[src/rtl/if_fetch_stage.sv]
// Instruction-fetch stage with IF/ID pipeline register: single-outstanding imem
// handshake, one-entry stall buffer, and squash of stale responses after redirect/reset.
module if_fetch_stage #(
   parameter logic [31:0] RESET_PC  = 32'h0000_0000,
   parameter int          IMEM_AW   = 10,
   parameter logic [31:0] NOP_INSTR = 32'h0000_0013
) (
   input  logic               clk,
   input  logic               reset,
   input  logic               stall,
   input  logic               flush,
   input  logic               redirect,
   input  logic [31:0]        redirect_pc,
   output logic               imem_req,
   output logic [IMEM_AW-1:0] imem_addr,
   input  logic               imem_ready,
   input  logic               imem_rvalid,
   input  logic [31:0]        imem_rdata,
   output logic [31:0]        instr,
   output logic [31:0]        pc_out,
   output logic [31:0]        pc_plus_4_out,
   output logic               if_id_valid
);

   typedef enum logic [1:0] {
      ST_FETCH = 2'd0,
      ST_WAIT  = 2'd1,
      ST_HOLD  = 2'd2
   } state_t;

   state_t      state, state_nx;
   logic [31:0] fetch_pc, fetch_pc_nx;
   logic [31:0] req_pc, req_pc_nx;
   logic [31:0] buf_instr, buf_instr_nx;
   logic [31:0] buf_pc, buf_pc_nx;
   logic [1:0]  drop_cnt, drop_nx;
   logic        live, live_nx;
   logic        accept, stale_rsp, live_rsp, squash, kill_live;

   // drop_cnt counts responses still owed for requests that were orphaned by a
   // redirect or reset; live marks that the newest outstanding request is wanted.
   assign imem_req  = (state == ST_FETCH) && reset;
   assign imem_addr = fetch_pc[IMEM_AW+1:2];
   assign accept    = imem_req && imem_ready;
   assign stale_rsp = imem_rvalid && (drop_cnt != 2'd0);
   assign live_rsp  = imem_rvalid && (drop_cnt == 2'd0) && live && (state == ST_WAIT);
   assign squash    = flush || redirect;
   assign kill_live = redirect && (((state == ST_FETCH) && accept) ||
                                   ((state == ST_WAIT) && live && !live_rsp));
   assign drop_nx   = drop_cnt - {1'b0, stale_rsp} + {1'b0, kill_live};
   assign req_pc_nx = accept ? fetch_pc : req_pc;

   // Next-state, fetch PC and hold-buffer logic
   always_comb begin
      state_nx     = state;
      fetch_pc_nx  = fetch_pc;
      live_nx      = live;
      buf_instr_nx = buf_instr;
      buf_pc_nx    = buf_pc;

      if (redirect) begin
         fetch_pc_nx = redirect_pc & ~32'd3;
         live_nx     = 1'b0;
      end else if (accept) begin
         fetch_pc_nx = fetch_pc + 32'd4;
         live_nx     = 1'b1;
      end else if (live_rsp) begin
         live_nx = 1'b0;
      end else begin
         live_nx = live;
      end

      case (state)
         ST_FETCH: begin
            if (accept) state_nx = ST_WAIT;
            else        state_nx = ST_FETCH;
         end
         ST_WAIT: begin
            if (live_rsp && stall && !squash) begin
               state_nx     = ST_HOLD;
               buf_instr_nx = imem_rdata;
               buf_pc_nx    = req_pc;
            end else if (live_rsp || (stale_rsp && !live)) begin
               state_nx = ST_FETCH;
            end else begin
               state_nx = ST_WAIT;
            end
         end
         ST_HOLD: begin
            if (squash || !stall) state_nx = ST_FETCH;
            else                  state_nx = ST_HOLD;
         end
         default: state_nx = ST_FETCH;
      endcase
   end

   // Fetch-side state registers; a reset turns every wanted request into a stale one
   always_ff @(posedge clk) begin
      if (!reset) begin
         state     <= ST_FETCH;
         fetch_pc  <= RESET_PC;
         req_pc    <= 32'd0;
         live      <= 1'b0;
         drop_cnt  <= drop_cnt + {1'b0, live}
                      - {1'b0, imem_rvalid && (live || (drop_cnt != 2'd0))};
         buf_instr <= 32'd0;
         buf_pc    <= 32'd0;
      end else begin
         state     <= state_nx;
         fetch_pc  <= fetch_pc_nx;
         req_pc    <= req_pc_nx;
         live      <= live_nx;
         drop_cnt  <= drop_nx;
         buf_instr <= buf_instr_nx;
         buf_pc    <= buf_pc_nx;
      end
   end

   // IF/ID pipeline register
   always_ff @(posedge clk) begin
      if (!reset) begin
         if_id_valid   <= 1'b0;
         instr         <= NOP_INSTR;
         pc_out        <= 32'd0;
         pc_plus_4_out <= 32'd0;
      end else if (squash) begin
         if_id_valid <= 1'b0;
         instr       <= NOP_INSTR;
      end else if (stall) begin
         if_id_valid   <= if_id_valid;
         instr         <= instr;
         pc_out        <= pc_out;
         pc_plus_4_out <= pc_plus_4_out;
      end else if (state == ST_HOLD) begin
         if_id_valid   <= 1'b1;
         instr         <= buf_instr;
         pc_out        <= buf_pc;
         pc_plus_4_out <= buf_pc + 32'd4;
      end else if (live_rsp) begin
         if_id_valid   <= 1'b1;
         instr         <= imem_rdata;
         pc_out        <= req_pc;
         pc_plus_4_out <= req_pc + 32'd4;
      end else begin
         if_id_valid <= 1'b0;
         instr       <= NOP_INSTR;
      end
   end

endmodule

[config.mk]
export PLATFORM = ihp-sg13g2
export DESIGN_NAME = if_fetch_stage
export DESIGN_NICKNAME = d
export VERILOG_FILES = /design/src/rtl/if_fetch_stage.sv
export SDC_FILE = /design/constraint.sdc
export NUM_CORES = 1
export LEC_CHECK = 0
export ABC_AREA = 1
export BUFFER_PORTS_ARGS = -buffer_cell sg13g2_buf_2
export CAP_MARGIN = 20
export CELL_PAD_IN_SITES_DETAIL_PLACEMENT = 1
export CELL_PAD_IN_SITES_GLOBAL_PLACEMENT = 1
export CORE_UTILIZATION = 45
export DETAILED_ROUTE_END_ITERATION = 12
export PLACE_DENSITY = 0.93
export SYNTH_ARGS = -nofsm -noshare
export SYNTH_HDL_FRONTEND = slang
export SYNTH_SLANG_ARGS = --single-unit
[constraint.sdc]
create_clock -name clk -period 3.45 [get_ports clk]
set_clock_uncertainty 0.2 [all_clocks]
set_input_delay 0.1725 -clock clk [delete_from_list [all_inputs] [get_ports clk]]
set_output_delay 0.1725 -clock clk [all_outputs]
set_load 0.02 [all_outputs]
==> results of run 1 <==
[power groups by stage]
stage | sequential (W) | clock (W) | combinational, W
floorplan | 0.00358 | 0 | 0.000204
global placement | 0.00358 | 0 | 0.000299
detailed placement | 0.00359 | 0 | 0.000313
CTS | 0.00356 | 0.00203 | 0.000364
global route | 0.00356 | 0.00212 | 0.000418
finish | 0.00356 | 0.00201 | 0.000375
[worst min-delay path, cell delays in order]
cell     delay (ps)
buf_2            60
nand2_1          50
nor2_1           90
nand3_1          60
a21oi_1          60
[through the flow]
stage                     setup slack (ps)  setup TNS [ps]  instances  utilization  hold slack (ps)
after global placement                 423               0       1643        0.536             76.3
final                                  213               0       1755        0.598             31.4
after detailed placement               218               0       1643        0.536             78.9
after global routing                 -49.4           -97.2       1755        0.598             22.1
after floorplan                        809               0       1453            -             66.6
after CTS                              144               0       1747        0.596             12.0
[synthesized netlist by cell type, drive strengths merged]
| master | instances |
|---|---|
| a21oi | 252 |
| dfrbpq | 220 |
| o21ai | 185 |
| nand2 | 127 |
| inv | 126 |
| buf | 104 |
| nor2 | 62 |
| nand3 | 34 |
| a22oi | 25 |
| nor3 | 19 |
| nand2b | 18 |
| xnor2 | 18 |
| a21o | 12 |
| nand4 | 7 |
| nor2b | 6 |
| nand3b | 5 |
| xor2 | 4 |
| a221oi | 2 |
| and2 | 2 |
| or2 | 1 |
| tiehi | 1 |
| tielo | 1 |
[metal layers]
layer | up-vias | share of wire | track usage
Metal5 | - | 0.00051 | 0
Metal4 | 4 | 0.022 | 0.00179
Metal3 | 152 | 0.42 | 0.157
Metal2 | 4537 | 0.55 | 0.268
Metal1 | 5124 | - | -
[state kept, by name, summed over array words and instances (netlist names)]
signal / flops
instr: 32
drop_cnt: 2
live: 1
if_id_valid: 1
state: 2
buf_instr: 32
pc_plus_4_out: 30
fetch_pc: 30
pc_out: 30
req_pc: 30
buf_pc: 30
[kinds of logic after synthesis]
| logic type | synth area share |
|---|---|
| DFF | 0.556 |
| other | 0.000749 |
| AOI/OAI and AO/OA | 0.228 |
| and+or+nand+nor | 0.121 |
| buffers and inverters | 0.0769 |
| xor gates and xnor gates | 0.0165 |
[repair_timing]
item / CTS / global route
resized for setup: 0 / 4
setup buffers: 0 / 8
setup endpoints to repair: 0 / 10
hold buffers: 70 / 0
endpoints found under the hold margin: 101 / 0
[area by class of cell]
class	count	area (sq um)
clock buffers	33	1390
tie cells	224	1630
clock inverters	1	10.9
flip-flops and latches	220	10800
fillers	2879	17000
multi-input cells	779	7100
repair buffers	372	3650
inverters	126	691
[worst max path at each step]
stage / endpoint / slack [ps] / start / cells after the start
2_1_floorplan: pc_plus_4_out[31]$_SDFFE_PN0P_ / 810 / state[1]$_SDFF_PN0_ / 20
5_1_grt: pc_plus_4_out[30]$_SDFFE_PN0P_ / -50 / state[0]$_SDFF_PN0_ / 18
6_report: fetch_pc[31]$_SDFFE_PN0P_ / 210 / fetch_pc[3]$_SDFFE_PN0P_ / 25
4_1_cts: fetch_pc[31]$_SDFFE_PN0P_ / 140 / fetch_pc[3]$_SDFFE_PN0P_ / 24
3_5_place_dp: fetch_pc[31]$_SDFFE_PN0P_ / 220 / fetch_pc[3]$_SDFFE_PN0P_ / 24
3_3_place_gp: pc_plus_4_out[31]$_SDFFE_PN0P_ / 420 / state[1]$_SDFF_PN0_ / 17
==> flow_summary_export.csv, run 1 <==
group,metric,value,unit
setup_path,crit_family,"simple AND/OR/NAND/NOR gates",
die,die_h,242,microns
synth,postSynthCellCount,1231,
hold_path,hold_end,"fetch_pc[31]$_SDFFE_PN0P_",
sta,max_freq,0.309,GHz
final_layout,drive_gt1_frac,0.133,
hold_path,hold_class,"primary input to flip-flop",
grt,grt_pass1_vias,10400,
die,taps,0,
synth,synth_top_area_cell,"dfrbpq_1",
power,power,0.00595,W
sta,hold_viol,0,
grt,grt_pass1_wl,72.3,mm
placement,place_hpwl,35.2,mm
route,via_count,9817,
clock_network,cts_buffer_depth,3,
sta,setup_viol,0,
die,die-width,242,microns
final_layout,final_cell_mix,"252 x a21oi_1, 220 x dfrbpq_1, 220 x tiehi",
power,powerDensity,236,nW/um^2
route,wl_metal4,1.02,mm
clock_network,cts.clk_slew.worst_paths,30,ps
setup_path,end_kind,"flip-flop",
route,drc,0,
synth,synth_area_per_cell,15.7,sq um
setup_path,reg2reg_to,"fetch_pc[31]$_SDFFE_PN0P_",
setup_path,worstSetupPathType,"flip-flop to flip-flop",
clock_network,h-tree-depth,2,
hold_path,min_from,"imem_ready",
synth,synth_cell_types,30,
synth,ys_seq_area_frac,0.556,
final_layout,design_area,25200,sq um
route,first_pass_iters,5,
setup_path,r2r-start,"fetch_pc[3]$_SDFFE_PN0P_",
die,die_area,58800,sq um
setup_path,arrival,3210,ps
setup_path,rrSetupSlack,210,ps
die,initial_core_util,0.459,
sta,slew_violations,0,
route,antenna_left,0,
final_layout,area_delta_synth_final,30.3,%
route,routed_wl,46.8,mm
clock_network,cts_tree,"done",
power,p_int,0.00495,W
route,wl_per_cell,26.7,microns
setup_path,slowest_stage,"dfrbpq_1",
placement,place_congestion,0.509,
setup_path,crit_top_cell,"nand2_2",
grt,grt.overflow.total,0,
grt,grt_max_degree,9,
power,leakage,1010,nW
placement,portBuffers,172,
sta,slew_headroom,0.858,
placement,place_area,22600,sq um
setup_path,critical_path_buf_inv_count,1,
final_layout,fin_nets,1827,
die,core,42200,sq um
synth,synth-seq-cells,220,
power,combPwrFrac,0.063,
grt,grt_usage,0.104,
sta,drv_fanout,0,
power,p_sw,0.000991,W
setup_path,startpoint_type,"flip-flop",
power,ir_drop,2990,uV
run_status,outcome,"completed",
setup_path,crit_fanout,5,
grt,antenna_found_initial,0,
synth,synth_area,19400,sq um
die,rows,54,
route,drt-metal2-wl,25.9,mm
setup_path,slowest_delay,240,ps
hold_path,hold_depth,5,
synth,synth_top_area_share,0.556,
route,vias_per_cell,5.59,
clock_network,clock-root-buffer,"buf_8",
clock_network,clock-sinks,220,
setup_path,cp.required,3420,ps
power,p_sw_frac,0.167,
power,p_seq_frac,0.599,
sta,worst_pin_slew,356,ps
sta,period_minus_slack,3240,ps
final_layout,final_common_cell,"a21oi_1",
route,drtIter0Drc,619,
sta,timing.final.crit_share,0.938,
route,wl_metal3,19.9,mm
synth,synth_area_leaders,"dfrbpq_1 56%, a21oi_1 12%, o21ai_1 8.7%",
die,pin_count,179,
clock_network,clock_latency,300,ps
setup_path,reg2regPathDepth,25,
final_layout,diodes,0,
clock_network,numCtsBuffers,33,
power,p_clk_frac,0.338,
flow_run,maxCapViolCount,0,
synth,yosys_warnings,1,
Note: power is estimated with default switching activity, not from simulation.
==> inputs of run 2 (changes only) <==
--- a/config.mk
+++ b/config.mk
@@ -12,6 +12,7 @@
 export CELL_PAD_IN_SITES_GLOBAL_PLACEMENT = 1
 export CORE_UTILIZATION = 45
 export DETAILED_ROUTE_END_ITERATION = 12
+export MAX_ROUTING_LAYER = Metal4
 export PLACE_DENSITY = 0.93
 export SYNTH_ARGS = -nofsm -noshare
 export SYNTH_HDL_FRONTEND = slang
==> run 2 against run 1 <==
  * Core utilization about the same
  * Count of clock-buffer cells in the layout unchanged
  * Sequential share of layout area about the same
  * Die area unchanged
  * Non-clock buffer count down 1
  * Register-to-register slack about the same
  * Critical path depth unchanged
  * Via count up 0.17%
==> flow_summary_export.csv, run 2 (synthesis results as in run 1) <==
group,metric,value,unit
run_status,outcome,"completed",
final_layout,diodes,0,
die,rows,54,
route,vias_per_cell,5.61,
grt,grt_pass1_vias,10500,
route,drtIter0Drc,518,
final_layout,area_delta_synth_final,30.3,%
die,core,42200,sq um
grt,grt_pass1_wl,72.7,mm
sta,worst_pin_slew,363,ps
route,wl_per_cell,26.7,microns
clock_network,cts_buffer_depth,3,
setup_path,cp.required,3420,ps
clock_network,numCtsBuffers,33,
sta,hold_viol,0,
die,pin_count,179,
sta,drv_fanout,0,
die,die_area,58800,sq um
setup_path,reg2regPathDepth,25,
power,powerDensity,236,nW/um^2
clock_network,clock_latency,310,ps
setup_path,rrSetupSlack,210,ps
setup_path,worstSetupPathType,"flip-flop to flip-flop",
setup_path,startpoint_type,"flip-flop",
setup_path,arrival,3210,ps
hold_path,hold_depth,5,
die,die_h,242,microns
placement,portBuffers,172,
flow_run,maxCapViolCount,0,
die,taps,0,
final_layout,final_cell_mix,"252 x a21oi_1, 220 x dfrbpq_1, 220 x tiehi",
grt,grt_usage,0.144,
route,first_pass_iters,6,
route,via_count,9834,
power,leakage,1010,nW
route,antenna_left,0,
route,drc,0,
setup_path,r2r-start,"fetch_pc[3]$_SDFFE_PN0P_",
grt,grt.overflow.total,0,
clock_network,cts_tree,"done",
clock_network,h-tree-depth,2,
power,ir_drop,3030,uV
hold_path,min_from,"imem_ready",
placement,place_hpwl,35.2,mm
sta,timing.final.crit_share,0.939,
die,die-width,242,microns
final_layout,final_common_cell,"a21oi_1",
clock_network,clock-root-buffer,"buf_8",
sta,slew_headroom,0.855,
clock_network,cts.clk_slew.worst_paths,30,ps
clock_network,clock-sinks,220,
sta,whs,30.3,ps
sta,setup_viol,0,
route,routed_wl,46.8,mm
final_layout,reg_top3,"buf_instr x32, instr x32",
sta,period_minus_slack,3240,ps
grt,grt_max_degree,9,
die,initial_core_util,0.459,
final_layout,fin_nets,1826,
sta,max_freq,0.309,GHz
sta,tns,0,ps
grt,antenna_found_initial,0,
sta,slew_violations,0,
placement,place_congestion,0.632,
hold_path,hold_class,"primary input to flip-flop",
setup_path,crit_fanout,5,
final_layout,drive_gt1_frac,0.133,
setup_path,end_kind,"flip-flop",
hold_path,hold_end,"fetch_pc[31]$_SDFFE_PN0P_",
setup_path,reg2reg_to,"fetch_pc[31]$_SDFFE_PN0P_",
==> run 2: critical path, cell delays in order (launching register included) <==
cell and delay [ps]:
dfrbpq_1 240, nand2_1 90, nor2b_2 80, nand2_2 100
nor2b_1 100, nand2_1 100, nor2_2 80, nand2_2 80
nor2_2 100, nand2_1 140, nor2_1 140, nand2_1 140
nor2_2 100, nand2_2 70, nor2_1 100, nand2_2 80
nor2_2 90, nand2_2 100, nor3_2 160, nand4_1 190
buf_4 130, nor3_2 120, nand3_1 140, nand2b_1 80
nand3_1 80, a21oi_1 90
==> run 2: through the flow <==
| stage | area (sq um) | std cells | setup slack, ps | total power [W] | utilization |
|---|---|---|---|---|---|
| after floorplan | 21000 | 1453 | 809 | 0.00378 | - |
| after global placement | 22600 | 1643 | 423 | 0.00388 | 0.536 |
| after detailed placement | 22600 | 1643 | 218 | 0.00390 | 0.536 |
| after CTS | 25200 | 1747 | 144 | 0.00596 | 0.596 |
| after global routing | 25200 | 1754 | -48.4 | 0.00610 | 0.598 |
| final | 25200 | 1754 | 211 | 0.00595 | 0.598 |
==> run 2: report_power, final <==
part	total, W	internal [W]	switching, W
Clock	0.00202	0.00128	0.000733
Combinational	0.000375	0.000143	0.000231
Sequential	0.00356	0.00353	0.0000309
==> run 2: how the worst max path moves through the flow <==
| stage | from | endpoint | slack (ps) | cells after the start |
|---|---|---|---|---|
| 6_report | fetch_pc[3]$_SDFFE_PN0P_ | fetch_pc[31]$_SDFFE_PN0P_ | 210 | 25 |
| 5_1_grt | state[0]$_SDFF_PN0_ | pc_plus_4_out[30]$_SDFFE_PN0P_ | -50 | 18 |
| 4_1_cts | fetch_pc[3]$_SDFFE_PN0P_ | fetch_pc[31]$_SDFFE_PN0P_ | 140 | 24 |
| 3_5_place_dp | fetch_pc[3]$_SDFFE_PN0P_ | fetch_pc[31]$_SDFFE_PN0P_ | 220 | 24 |
| 3_3_place_gp | state[1]$_SDFF_PN0_ | pc_plus_4_out[31]$_SDFFE_PN0P_ | 420 | 17 |
| 2_1_floorplan | state[1]$_SDFF_PN0_ | pc_plus_4_out[31]$_SDFFE_PN0P_ | 810 | 20 |
==> run 2: cell type report <==
cell class,instances,area [sq um]
Inverter,126,691
Timing Repair Buffer,371,3650
Clock inverter,1,10.9
Sequential cell,220,10800
Clock buffer,33,1390
Fill cell,2879,17000
Multi-Input combinational cell,779,7100
Tie cell,224,1630
==> run 2: repair_timing <==
action	CTS	global route
setup buffers	0	7
hold buffers	70	0
gates resized for setup	0	4
endpoints found under the hold margin	101	0
endpoints found under the setup margin	0	10
==> run 2: layer usage <==
metal	vias to the layer above	track usage	routed length, microns
Metal3	166	0.157	19900
Metal4	0	0.00179	1000
Metal2	4535	0.268	25800
Metal5	-	-	0
Metal1	5133	-	-
==> inputs of run 3 (changes only) <==
--- a/config.mk
+++ b/config.mk
@@ -10,10 +10,12 @@
 export CAP_MARGIN = 20
 export CELL_PAD_IN_SITES_DETAIL_PLACEMENT = 1
 export CELL_PAD_IN_SITES_GLOBAL_PLACEMENT = 1
-export CORE_UTILIZATION = 45
+export CORE_UTILIZATION = 46
+export CTS_BUF_LIST = sg13g2_buf_4
 export DETAILED_ROUTE_END_ITERATION = 12
 export MAX_ROUTING_LAYER = Metal4
-export PLACE_DENSITY = 0.93
+export PLACE_DENSITY = 0.95
 export SYNTH_ARGS = -nofsm -noshare
 export SYNTH_HDL_FRONTEND = slang
 export SYNTH_SLANG_ARGS = --single-unit
+export TNS_END_PERCENT = 100
==> run 3 against run 2 <==
  * Maximum frequency down 0.51%
  * Non-clock buffer count grew 13
  * Core utilization grew 1.0 points
  * Worst setup slack worse by 16 ps
  * Power down 13%
  * Via count up 4.4%
  * Critical path type unchanged
==> flow_summary_export.csv, run 3 (synthesis results as in run 1) <==
group,metric,value,unit
setup_path,reg2reg_to,"pc_plus_4_out[31]$_SDFFE_PN0P_",
power,leakage,926,nW
final_layout,area_delta_synth_final,28.5,%
grt,grt.busiest_layer,"Metal2",
power,p_int,0.00421,W
sta,hold_viol,0,
setup_path,crit_family,"simple AND/OR/NAND/NOR gates",
die,core,41000,sq um
grt,grtUsagemetal4,0.00378,
setup_path,startpoint_type,"flip-flop",
grt,grt_usage,0.156,
die,die_area,57700,sq um
clock_network,cts.clk_slew.worst_paths,50,ps
setup_path,end_kind,"flip-flop",
setup_path,arrival,3300,ps
route,drtIter0Drc,764,
sta,worst_pin_slew,370,ps
route,via_count,10300,
die,initial_core_util,0.473,
power,p_sw,0.000942,W
route,first_pass_iters,5,
placement,place_congestion,0.621,
placement,portBuffers,172,
route,wl_metal4,1.75,mm
hold_path,hold_end,"fetch_pc[25]$_SDFFE_PN0P_",
grt,grt_pass1_vias,10800,
clock_network,clock-sinks,220,
die,taps,0,
hold_path,hold_class,"primary input to flip-flop",
setup_path,crit_chain,"inv_4 > nand2_2 > buf_2 > buf_1 > buf_1 > buf_1 > buf_1 > o21ai_1 > inv_1 > nand4_1 > nor3_2 > nand3_1 > nor3_2 > nand3_1 > nor3_2 > nand3_1 > nor3_2 > nand2_2 > nand2_1 > nor2_1 > nor2_2",
grt,gr-usage-metal2,0.296,
final_layout,drive_gt1_frac,0.142,
clock_network,numCtsBuffers,48,
die,rows,53,
setup_path,r2r-start,"state[0]$_SDFF_PN0_",
final_layout,final_common_cell,"a21oi_1",
setup_path,slowest_stage,"dfrbpq_1",
route,wl_per_cell,27.8,microns
final_layout,fin_nets,1854,
clock_network,h-tree-depth,3,
route,drc,0,
final_layout,final_cell_mix,"252 x a21oi_1, 220 x tiehi, 219 x dfrbpq_1",
route,drt-metal2-wl,27.7,mm
grt,globalRoutemetal3Util,0.165,
sta,slew_violations,0,
setup_path,reg2regPathDepth,21,
power,p_seq_frac,0.687,
power,powerDensity,207,nW/um^2
clock_network,clock_latency,380,ps
final_layout,stdcell_count,1811,
grt,grt_pass1_wl,77.0,mm
sta,setup_viol,0,
hold_path,hold_depth,5,
clock_network,clock-root-buffer,"buf_4",
sta,drv_fanout,0,
sta,slew_headroom,0.852,
clock_network,cts_tree,"done",
final_layout,reg_top3,"buf_instr x32, instr x32",
setup_path,rrSetupSlack,190,ps
route,vias_per_cell,5.67,
placement,place_hpwl,36.0,mm
grt,grt_max_degree,9,
die,die_h,240,microns
grt,grt.overflow.total,0,
flow_run,maxCapViolCount,0,
power,combPwrFrac,0.075,
setup_path,critical_path_buf_inv_count,7,
setup_path,cp.required,3490,ps
power,ir_drop,4170,uV
die,die-width,240,microns
setup_path,slowest_delay,230,ps
die,pin_count,179,
placement,dp.cells,1641,
route,routed_wl,50.3,mm
route,antenna_left,0,
sta,timing.final.crit_share,0.944,
hold_path,min_from,"imem_ready",
sta,tns,0,ps
power,p_sw_frac,0.183,
clock_network,cts_buffer_depth,3,
sta,period_minus_slack,3260,ps
setup_path,worstSetupPathType,"flip-flop to flip-flop",
sta,max_freq,0.307,GHz
setup_path,crit_fanout,8,
run_status,outcome,"completed",
power,p_clk_frac,0.238,
route,wl_metal3,20.9,mm
final_layout,diodes,0,
grt,antenna_found_initial,0,
-- run 3: cell types whose count changed in the layout (fill, tap and decap cells not counted), sizes merged --
cell | previous run | this run
buf | 334 | 355
dlygate4sd3 | 70 | 78
inv | 127 | 155
-- run 3: area by class of cell --
cell class	instances	area, sq um
Sequential cell	220	10800
Tie cell	224	1630
Timing Repair Buffer	384	3810
Fill cell	2831	16100
Clock buffer	49	711
Multi-Input combinational cell	779	7100
Clock inverter	29	180
Inverter	126	691
-- run 3: power groups by stage --
stage | sequential (W) | clock, W | combinational [W]
2_1_floorplan | 0.00358 | 0 | 0.000204
3_3_place_gp | 0.00358 | 0 | 0.000300
3_5_place_dp | 0.00359 | 0 | 0.000318
4_1_cts | 0.00354 | 0.00122 | 0.000372
5_1_grt | 0.00354 | 0.00134 | 0.000429
6_report | 0.00354 | 0.00122 | 0.000389
-- run 3: worst max-delay path by stage --
| stage | end | cells after the start | start |
|---|---|---|---|
| finish | pc_plus_4_out[31]$_SDFFE_PN0P_ | 21 | state[0]$_SDFF_PN0_ |
| global route | fetch_pc[28]$_SDFFE_PN0P_ | 25 | fetch_pc[2]$_SDFFE_PN0P_ |
| CTS | pc_plus_4_out[31]$_SDFFE_PN0P_ | 21 | state[0]$_SDFF_PN0_ |
| detailed placement | fetch_pc[31]$_SDFFE_PN0P_ | 24 | fetch_pc[3]$_SDFFE_PN0P_ |
| global placement | pc_plus_4_out[31]$_SDFFE_PN0P_ | 20 | state[0]$_SDFF_PN0_ |
| floorplan | pc_plus_4_out[31]$_SDFFE_PN0P_ | 20 | state[1]$_SDFF_PN0_ |
-- run 3: layer usage --
layer	vias to the layer above	part of all wire
Metal1	5229	-
Metal3	271	0.41
Metal2	4768	0.55
Metal4	0	0.035
Metal5	-	0
-- run 3: worst reg2reg max path, stage delays in order (launching register included) --
cell and delay, ps:
dfrbpq_1 230, inv_4 60, nand2_2 70, buf_2 130
buf_1 140, buf_1 170, buf_1 150, buf_1 180
o21ai_1 80, inv_1 90, nand4_1 200, nor3_2 200
nand3_1 210, nor3_2 170, nand3_1 180, nor3_2 100
nand3_1 170, nor3_2 180, nand2_2 80, nand2_1 40
nor2_1 40, nor2_2 40
-- run 3: per-stage QoR --
step / total power [W] / setup WS, ps / instance area [sq um] / hold slack, ps / util
after floorplan: 0.00378 / 809 / 21000 / 66.6 / -
after global placement: 0.00388 / 448 / 22600 / 75.6 / 0.552
after detailed placement: 0.00391 / 202 / 22600 / 80.2 / 0.552
after CTS: 0.00513 / 173 / 24800 / 7.45 / 0.604
after global routing: 0.00531 / -148 / 24900 / 14.1 / 0.608
final: 0.00515 / 194 / 24900 / 23.8 / 0.608
-- run 3: timing repair --
item / CTS / global route
hold endpoints to repair: 103 / 1
setup endpoints to repair: 0 / 9
gates resized for setup: 0 / 5
hold buffers: 77 / 1
setup buffers: 0 / 14
